[src/rtl/sec_ded_pkg.sv]
// Shared definitions for the 8-bit SEC-DED code: widths, codeword position map
// and the Hamming check-bit function used by both encoder and checker.
package sec_ded_pkg;

  localparam int DATA_W  = 8;
  localparam int CHECK_W = 5;
  localparam int SYN_W   = 4;

  // Codeword position (1..12) of each data bit d0..d7; p1/p2/p4/p8 sit at 1/2/4/8.
  localparam logic [SYN_W-1:0] DATA_POS [DATA_W] = '{
    4'd3, 4'd5, 4'd6, 4'd7, 4'd9, 4'd10, 4'd11, 4'd12
  };

  typedef struct packed {
    logic [DATA_W-1:0] data;
    logic              single;
    logic              double_err;
    logic [SYN_W-1:0]  syndrome;
  } result_t;

  // Check bit pN covers every data bit whose position has bit N set.
  function automatic logic [SYN_W-1:0] calc_check(input logic [DATA_W-1:0] d);
    logic [SYN_W-1:0] c;
    c = '0;
    for (int i = 0; i < DATA_W; i++) begin
      for (int b = 0; b < SYN_W; b++) begin
        c[b] = c[b] ^ (d[i] & DATA_POS[i][b]);
      end
    end
    return c;
  endfunction

endpackage

[src/rtl/sec_ded_syndrome.sv]
// Combinational syndrome and overall-parity generator for one stored word.
module sec_ded_syndrome
  import sec_ded_pkg::*;
(
  input  logic [DATA_W-1:0]  data,
  input  logic [CHECK_W-1:0] check,
  output logic [SYN_W-1:0]   syndrome,
  output logic               pe
);

  assign syndrome = calc_check(data) ^ check[SYN_W-1:0];
  assign pe       = ^{data, check};

endmodule

[config.mk]
export PLATFORM = ihp-sg13g2
export DESIGN_NAME = sec_ded_syndrome
export DESIGN_NICKNAME = d
export VERILOG_FILES = /design/src/rtl/sec_ded_pkg.sv /design/src/rtl/sec_ded_syndrome.sv
export SDC_FILE = /design/constraint.sdc
export NUM_CORES = 1
export LEC_CHECK = 0
export ABC_AREA = 1
export ABC_CLOCK_PERIOD_IN_PS = 2100
export BUFFER_PORTS_ARGS = -buffer_cell sg13g2_buf_4
export CORE_AREA = 24 24 87 90
export DETAILED_ROUTE_END_ITERATION = 10
export DIE_AREA = 0 0 111 114
export PLACE_DENSITY = 0.38
export RECOVER_POWER = 100
export REMOVE_ABC_BUFFERS = 1
export SLEW_MARGIN = 20
export SYNTH_ARGS = -nofsm -noshare
export SYNTH_HDL_FRONTEND = slang
export SYNTH_SLANG_ARGS = --single-unit
[constraint.sdc]
create_clock -name vclk -period 2.1
set_input_delay 0.525 -clock vclk [all_inputs]
set_output_delay 0.525 -clock vclk [all_outputs]
set_load 0.03 [all_outputs]
# Word-level counts from Yosys, hierarchy flattened
# Cells that the tools add are included.
# totals
register_bits	0
latch_bits	0
ramBits	0
mem_bits_ro	0
output_inout_bits	5
word_cells	16
memories	0
# classes
addsub	0
multipliers	0
div	0
n_lt_le_gt_ge	0
eq_ne	0
shift	0
n_mux	0
n_bitwise	15
n_reduce_logical	1
# ops
cell	n
1-bit XOR	14
13-bit XOR reduction	1
4-bit XOR	1

# Longest topological paths before layout
# Gate-level depths: netlist of run 1.
# depth
ltp_word	5
mapped_depth	8
ltp_nobuf	8

# Worst setup path before layout of run 1
# No wires, ideal clock.
# synth_timing
kind	input -> output
from	input data[5]
to	output pe
arrival_time_ps	1065
path_slack_ps	510
path_stages	6
path_cell_list	xnor2_1 > nand2_1 > nand3_1 > nand2_1 > nand2_1 > nand2_1
# synth_between
elab_chain_len	1
# synth_rtl
element	line	source
from (decl)	sec_ded_syndrome.sv:5	input logic [DATA_W-1:0] data,
13-bit XOR reduction	sec_ded_syndrome.sv:12	assign pe = ^{data, check};
to (decl)	sec_ded_syndrome.sv:8	output logic pe
# No other way between the ends.

# Worst setup path in the final report of run 1
# layout_timing
from	input data[3]
to	output pe
# The elaborated chain is that of the path after synthesis.

==> results.cfg, run 1 <==
[setup_path]
arrival_ns = 1.25
worstSetupStartpointType = input port
crit_type = input port to output port
crit_path_max_fanout = 4
crit_path_end_kind = output port
cp.required_ns = 1.57

[die]
die_h_um = 114
die_w_um = 111
start_util_pct = 15.8
placementRows = 16
ios = 18
core_area_mm2 = 0.00380
dieArea_mm2 = 0.0127
taps = 0

[power_and_ir_drop]
p_int_w = 0.0000518
power_density_mw_per_mm2 = 149
power_frac_comb_pct = 99.9
comb_power_w = 0.000123
p_leak_nw = 188
netSwitchingFraction_pct = 57.7
finalPower_w = 0.000123
top_power_group = combinational logic
p_switching_w = 0.0000710
p_seq_share_pct = 0
seq_cell_power_w = 0
max-vdd-ir-drop_v = 0.00160

[detailed_routing]
avgRoutedWirePerCell_um = 20.2
drt-initial-drc-count = 15
vias_per_cell = 4.72
antenna_left = 0
vias = 349
drt_pass1_iterations = 2
wirelength_mm = 1.49
drc = 0

[flow_run]
maxCapViolations = 0

[synth]
synth_cells = 56
ys_seq_area_share_pct = 0
syn_area_per_cell_um2 = 10.7
yosysUniqueCellTypes = 6
yosys_warnings = 1
synth_area_um2 = 601

[sta]
hold_viol = 0
tns_ns = 0
drv_fanout = 0
maxSlewViolCount = 0
fin_crit_ns = 1.77
period_share_pct = 84.5
setup_viol = 0
relSlewSlack_pct = 91.7
grt_setup_unrepaired = no
tightest_slew_ns = 0.208
fmax_ghz = 0.564

[layout]
antenna_cells = 0
seq_cells = 0
fin_nets = 89
multi_input_area_um2 = 584
num-fill-cells = 288
area_growth_pct = 37.5
clock_buffers = 0
drive_above_1_share_pct = 17.6
seq_area_um2 = 0

[min_path]
hp-class = input port to output port

[grt]
grt_antenna_before_repair = 0
grt_usage_pct = 1.68
grt_pass1_vias = 388
grt_pass1_wl_mm = 2.36
grt_max_degree = 6
grt_overflow = 0

[clocking]
ctsResizeCount = 0
hold_buffers = 0
cts_setup_buffers = 0

[placement]
port_buffers = 18
gp_congestion = 0.482

[status]
status = completed
[power by group through the flow]
| stage | Combinational (W) | Sequential, W | Clock (W) |
|---|---|---|---|
| floorplan | 0.0000826 | 0 | 0 |
| global placement | 0.000144 | 0 | 0 |
| detailed placement | 0.000144 | 0 | 0 |
| CTS | 0.000144 | 0 | 0 |
| global route | 0.000137 | 0 | 0 |
[cells in the final DEF (no fill, tap or decap), drive strengths merged]
| master | n |
|---|---|
| nand3 | 5 |
| nand2b | 1 |
| nand2 | 21 |
| xnor2 | 20 |
| buf | 18 |
| inv | 3 |
| xor2 | 6 |
[worst paths after layout]
check | slack (ns) | startpoint | end | depth (start not counted)
worst max-delay path | 0.33 | data[3] | pe | 8
worst min-delay path | 1.38 | check[1] | syndrome[1] | 4
[area by class of cell]
| type | instances | share of cell area, % |
|---|---|---|
| Timing Repair Buffer | 18 | 27.3 |
| Inverter | 3 | 1.98 |
| Multi-Input combinational cell | 53 | 70.8 |
[critical path, cell delays in order]
cell	delay (ns)
buf_4	0.09
xnor2_1	0.16
xnor2_1	0.14
nand2_1	0.07
nand2_1	0.05
nand2_1	0.05
nand2_1	0.03
buf_1	0.14
[cells in the mapped netlist (all sizes together)]
cell type,number,area share [%]
nand3,5,7.6
nand2b,1,1.5
inv,3,2.7
xnor2,20,48
xor2,6,15
nand2,21,25
[per-stage QoR]
stage,worst slack [ns],std cells,instance area (µm²),hold slack (ns),utilization [%]
6_report,0.326,74,826,1.38,21.7
4_1_cts,0.336,74,862,1.36,22.7
3_3_place_gp,0.353,74,862,1.35,22.7
2_1_floorplan,0.510,56,601,1.28,-
5_1_grt,0.191,74,826,1.41,21.7
3_5_place_dp,0.335,74,862,1.36,22.7
[kinds of logic after synthesis]
group                     Yosys count  share of synthesized area [%]
buffers and inverters               3                           2.72
and+or+nand+nor                    27                           34.4
xor gates and xnor gates           26                           62.8
[layer usage]
| layer | vias to the layer above | routed length (µm) | track usage (%) |
|---|---|---|---|
| Metal1 | 209 | - | - |
| Metal2 | 140 | 679 | 3.55 |
| Metal4 | 0 | 0 | 0 |
| Metal3 | 0 | 813 | 3.21 |
| Metal5 | - | 0 | 0 |
Note: power is estimated with default switching activity, not from simulation.
==> inputs of run 2 (changes only) <==
--- a/config.mk
+++ b/config.mk
@@ -5,13 +5,13 @@
 export SDC_FILE = /design/constraint.sdc
 export NUM_CORES = 1
 export LEC_CHECK = 0
-export ABC_AREA = 1
-export ABC_CLOCK_PERIOD_IN_PS = 2100
+export ABC_AREA = 0
+export ABC_CLOCK_PERIOD_IN_PS = 1510
 export BUFFER_PORTS_ARGS = -buffer_cell sg13g2_buf_4
 export CORE_AREA = 24 24 87 90
 export DETAILED_ROUTE_END_ITERATION = 10
 export DIE_AREA = 0 0 111 114
-export PLACE_DENSITY = 0.38
+export PLACE_DENSITY = 0.3
 export RECOVER_POWER = 100
 export REMOVE_ABC_BUFFERS = 1
 export SLEW_MARGIN = 20
==> constraint.sdc (replaced) <==
create_clock -name vclk -period 1.51
set_input_delay 0.3775 -clock vclk [all_inputs]
set_output_delay 0.3775 -clock vclk [all_outputs]
set_load 0.03 [all_outputs]
==> results.cfg, run 2 <==
[status]
status = finished with violations
violations = setup timing

[sta]
grt_setup_unrepaired = yes
layout_setup_ws_ns = -0.0189
relSlewSlack_pct = 94.1
setup_viol = 1
period_share_pct = 101
maxSlewViolCount = 0
holdWs_ns = 0.977
drv_fanout = 0
hold_viol = 0
tns_ns = -0.0189
fmax_ghz = 0.654
tightest_slew_ns = 0.148
fin_crit_ns = 1.53

[synth]
synth_common_cells = xnor2_1 (19), xor2_1 (2)
yosysUniqueCellTypes = 2
yosysTopAreaCellShare_pct = 90.5
synth_area_um2 = 305
synth_cells = 21
synth_top_cell_by_area = xnor2_1
synth.area.top_cells = xnor2_1 (90%), xor2_1 (9.5%)
yosys_warnings = 1
ys_seq_area_share_pct = 0
syn_area_per_cell_um2 = 14.5
synth_most_common_cell = xnor2_1

[die]
dieArea_mm2 = 0.0127
placementRows = 16
taps = 0
die_h_um = 114
die_w_um = 111
start_util_pct = 8.02
core_area_mm2 = 0.00380
ios = 18

[min_path]
min_to = pe
hp-class = input port to output port
whs_path_depth = 3
hp-start = data[2]

[grt]
grt_antenna_before_repair = 0
grt_use_metal2_pct = 2.43
grt_pass1_wl_mm = 1.61
grtUsagemetal4_pct = 0
grt_max_degree = 3
globalRoute.busiestLayer = Metal2
grt_usage_pct = 1.18
grt_pass1_vias = 252
grt_overflow = 0
use_metal3_pct = 2.27

[clocking]
hold_buffers = 0

[setup_path]
crit_path_max_fanout = 2
crit_type = input port to output port
crit_path_cell_trace = buf_16 > xnor2_1 > xnor2_1 > xnor2_1 > xnor2_1 > xnor2_1 > buf_4
slowest_delay_ns = 0.13
worstSetupStartpointType = input port
crit_path_end_kind = output port
cpMaxStageDelayCell = xnor2_1
arrival_ns = 1.15
crit_top_cell = xnor2_1
cp.required_ns = 1.13

[power_and_ir_drop]
p_int_w = 0.000115
netSwitchingFraction_pct = 45.5
p_switching_w = 0.0000964
p_leak_nw = 196
power_frac_comb_pct = 99.9
finalPower_w = 0.000212
power_density_mw_per_mm2 = 273
p_seq_share_pct = 0
comb_power_w = 0.000212
max-vdd-ir-drop_v = 0.00199
seq_cell_power_w = 0
top_power_group = combinational logic

[layout]
clock_buffers = 0
fin_nets = 66
seq_area_um2 = 0
drive_above_1_share_pct = 31.4
layout_commonest_cell = xnor2_1
finalNonFillerCells = 51
num-fill-cells = 283
layout_common_cells = xnor2_1 (19), buf_1 (14), buf_4 (8)
area_growth_pct = 155
antenna_cells = 0
seq_cells = 0

[detailed_routing]
vias_per_cell = 3.84
drc = 0
drt_pass1_iterations = 2
antenna_left = 0
avgRoutedWirePerCell_um = 20.9
vias = 196
wirelength_mm = 1.07
drt-initial-drc-count = 5

[placement]
gp_congestion = 0.517
place_inst = 48
port_buffers = 18
place.detailed.hpwl_um = 999

[flow_run]
maxCapViolations = 0
## run 2: changes by cell type in the layout (fill, tap and decap cells not counted), sizes merged
cell / delta
buf: +12
inv: -3
nand2: -21
nand2b: -1
nand3: -5
xnor2: -1
xor2: -4
## run 2: area by class of cell
type	instances	area (µm²)	area share, %
multi-input cells	21	305	39.3
repair buffers	30	472	60.7
## run 2: stage by stage
stage	cell area, µm²	setup WS (ns)	util (%)
6_report	777	-0.0189	20.4
3_3_place_gp	631	-0.0472	16.6
2_1_floorplan	305	0.0221	-
3_5_place_dp	631	-0.0674	16.6
5_1_grt	777	-0.107	20.4
4_1_cts	711	-0.0293	18.7
## run 2: how the worst max path moves through the flow
stage	from	endpoint	slack, ns	depth (start not counted)
floorplan	data[5]	pe	0.02	5
finish	data[5]	pe	-0.02	7
CTS	data[6]	pe	-0.03	7
global placement	data[5]	pe	-0.05	7
global route	data[5]	pe	-0.11	7
detailed placement	data[5]	pe	-0.07	7
## run 2: critical path, delay by kind of cell
kind | cells | cell delay, ns
xor+xnor | 5 | 0.59
buf+inv | 2 | 0.19
## run 2: logic make-up after synthesis
logic type	Yosys count	share of synthesized area, %
xor gates and xnor gates	21	100
## run 2: layer usage
metal	wire (µm)	up-vias
Metal1	-	125
Metal5	0	-
Metal2	485	71
Metal3	581	0
Metal4	0	0
## run 2: power groups by stage
stage                     Combinational (W)  Clock (W)  Sequential, W
after CTS                          0.000216          0              0
after global placement             0.000205          0              0
after floorplan                    0.000108          0              0
after detailed placement           0.000204          0              0
after global routing               0.000230          0              0
## run 2: repair_timing
| item | CTS | global route |
|---|---|---|
| setup buffers | 3 | 1 |
| resized for setup | 5 | 6 |
| endpoints found under the setup margin | 1 | 3 |
| pin swaps | 6 | 10 |
| gates cloned | 0 | 0 |
==> inputs of run 3 (changes only) <==
--- a/config.mk
+++ b/config.mk
@@ -5,13 +5,13 @@
 export SDC_FILE = /design/constraint.sdc
 export NUM_CORES = 1
 export LEC_CHECK = 0
-export ABC_AREA = 0
+export ABC_AREA = 1
 export ABC_CLOCK_PERIOD_IN_PS = 1510
 export BUFFER_PORTS_ARGS = -buffer_cell sg13g2_buf_4
 export CORE_AREA = 24 24 87 90
 export DETAILED_ROUTE_END_ITERATION = 10
 export DIE_AREA = 0 0 111 114
-export PLACE_DENSITY = 0.3
+export PLACE_DENSITY = 0.39
 export RECOVER_POWER = 100
 export REMOVE_ABC_BUFFERS = 1
 export SLEW_MARGIN = 20
==> results.cfg, run 3 (synthesis results as in run 1) <==
[status]
status = completed

[grt]
grt_overflow = 0
grt_antenna_before_repair = 0
grt_max_degree = 6
grt_pass1_wl_mm = 2.40
grt_pass1_vias = 399
grt_usage_pct = 1.68

[sta]
period_share_pct = 95.7
fin_crit_ns = 1.44
layout_setup_ws_ns = 0.0656
tns_ns = 0
relSlewSlack_pct = 93.5
hold_viol = 0
tightest_slew_ns = 0.163
drv_fanout = 0
maxSlewViolCount = 0
fmax_ghz = 0.692
setup_viol = 0

[die]
die_w_um = 111
core_area_mm2 = 0.00380
ios = 18
taps = 0
start_util_pct = 15.8
die_h_um = 114
dieArea_mm2 = 0.0127
placementRows = 16

[layout]
fin_nets = 92
seq_cells = 0
drive_above_1_share_pct = 23.4
layout_common_cells = xnor2_1 (20), nand2_1 (19), buf_4 (15)
area_growth_pct = 47.4
num-fill-cells = 285
utilization_pct = 23.3
antenna_cells = 0
clock_buffers = 0
layout_commonest_cell = xnor2_1
multi_input_area_um2 = 591
seq_area_um2 = 0

[setup_path]
worstSetupStartpoint = data[6]
cp.required_ns = 1.13
worstSetupStartpointType = input port
crit_path_end_kind = output port
crit_type = input port to output port
arrival_ns = 1.07
crit_path_max_fanout = 4

[detailed_routing]
drt-initial-drc-count = 15
drt_pass1_iterations = 4
vias = 353
avgRoutedWirePerCell_um = 20.1
drc = 0
vias_per_cell = 4.58
wirelength_mm = 1.55
antenna_left = 0

[placement]
gp_congestion = 0.488
port_buffers = 18
dpl_worst_slack_ns = 0.0348

[power_and_ir_drop]
p_leak_nw = 186
power_density_mw_per_mm2 = 229
seq_cell_power_w = 0
power_frac_comb_pct = 99.9
p_switching_w = 0.000106
top_power_group = combinational logic
p_seq_share_pct = 0
comb_power_w = 0.000203
max-vdd-ir-drop_v = 0.000848
netSwitchingFraction_pct = 52.1
p_int_w = 0.0000970

[min_path]
whs_path_depth = 4
min_to = syndrome[2]
hp-start = check[2]
hp-class = input port to output port

[flow_run]
maxCapViolations = 0
-- run 3: cell types whose count changed in the layout (fill, tap and decap cells not counted), moves of 4 or more --
cell,before,now
buf_8,5,1
nand2_1,0,19
xor2_1,2,6
buf_4,8,15
nand3_1,0,5
buf_1,14,5
-- run 3: layout make-up --
class / count / share of cell area [%]
inverters: 3 / 1.84
repair buffers: 21 / 31.4
multi-input cells: 53 / 66.8
-- run 3: routing by layer --
metal | share of wire (%) | track usage [%] | wire, µm
Metal2 | 51 | 3.86 | 791
Metal3 | 48 | 2.98 | 746
Metal4 | 0.45 | 0 | 7
Metal5 | 0 | 0 | 0
-- run 3: per-stage QoR --
stage | power [W] | cell area [µm²] | hold WS [ns] | cells
finish | 0.000203 | 885 | 1.06 | 77
global route | 0.000222 | 885 | 1.09 | 77
CTS | 0.000202 | 862 | 1.06 | 74
detailed placement | 0.000201 | 862 | 1.06 | 74
global placement | 0.000200 | 862 | 1.06 | 74
floorplan | 0.000115 | 601 | 0.985 | 56
-- run 3: worst max path at each step --
stage	to	slack [ns]
5_1_grt	pe	-0.003
3_3_place_gp	pe	0.04
6_report	syndrome[1]	0.07
3_5_place_dp	pe	0.03
2_1_floorplan	pe	0.22
4_1_cts	pe	0.03
-- run 3: power groups by stage --
stage	combinational, W	sequential [W]	clock (W)
2_1_floorplan	0.000115	0	0
3_3_place_gp	0.000200	0	0
3_5_place_dp	0.000201	0	0
4_1_cts	0.000202	0	0
5_1_grt	0.000222	0	0
-- run 3: repair_timing --
action	4_1_cts	5_1_grt
endpoints found under the hold margin	0	0
setup buffers	0	3
endpoints found under the setup margin	0	1
resized for setup	0	3
hold buffers	0	0
-- run 3: worst max-delay path, cell delays in order --
cell and delay, ns:
buf_4 0.08, xnor2_1 0.16, buf_1 0.12, xnor2_1 0.10, xnor2_1 0.11, buf_4 0.13
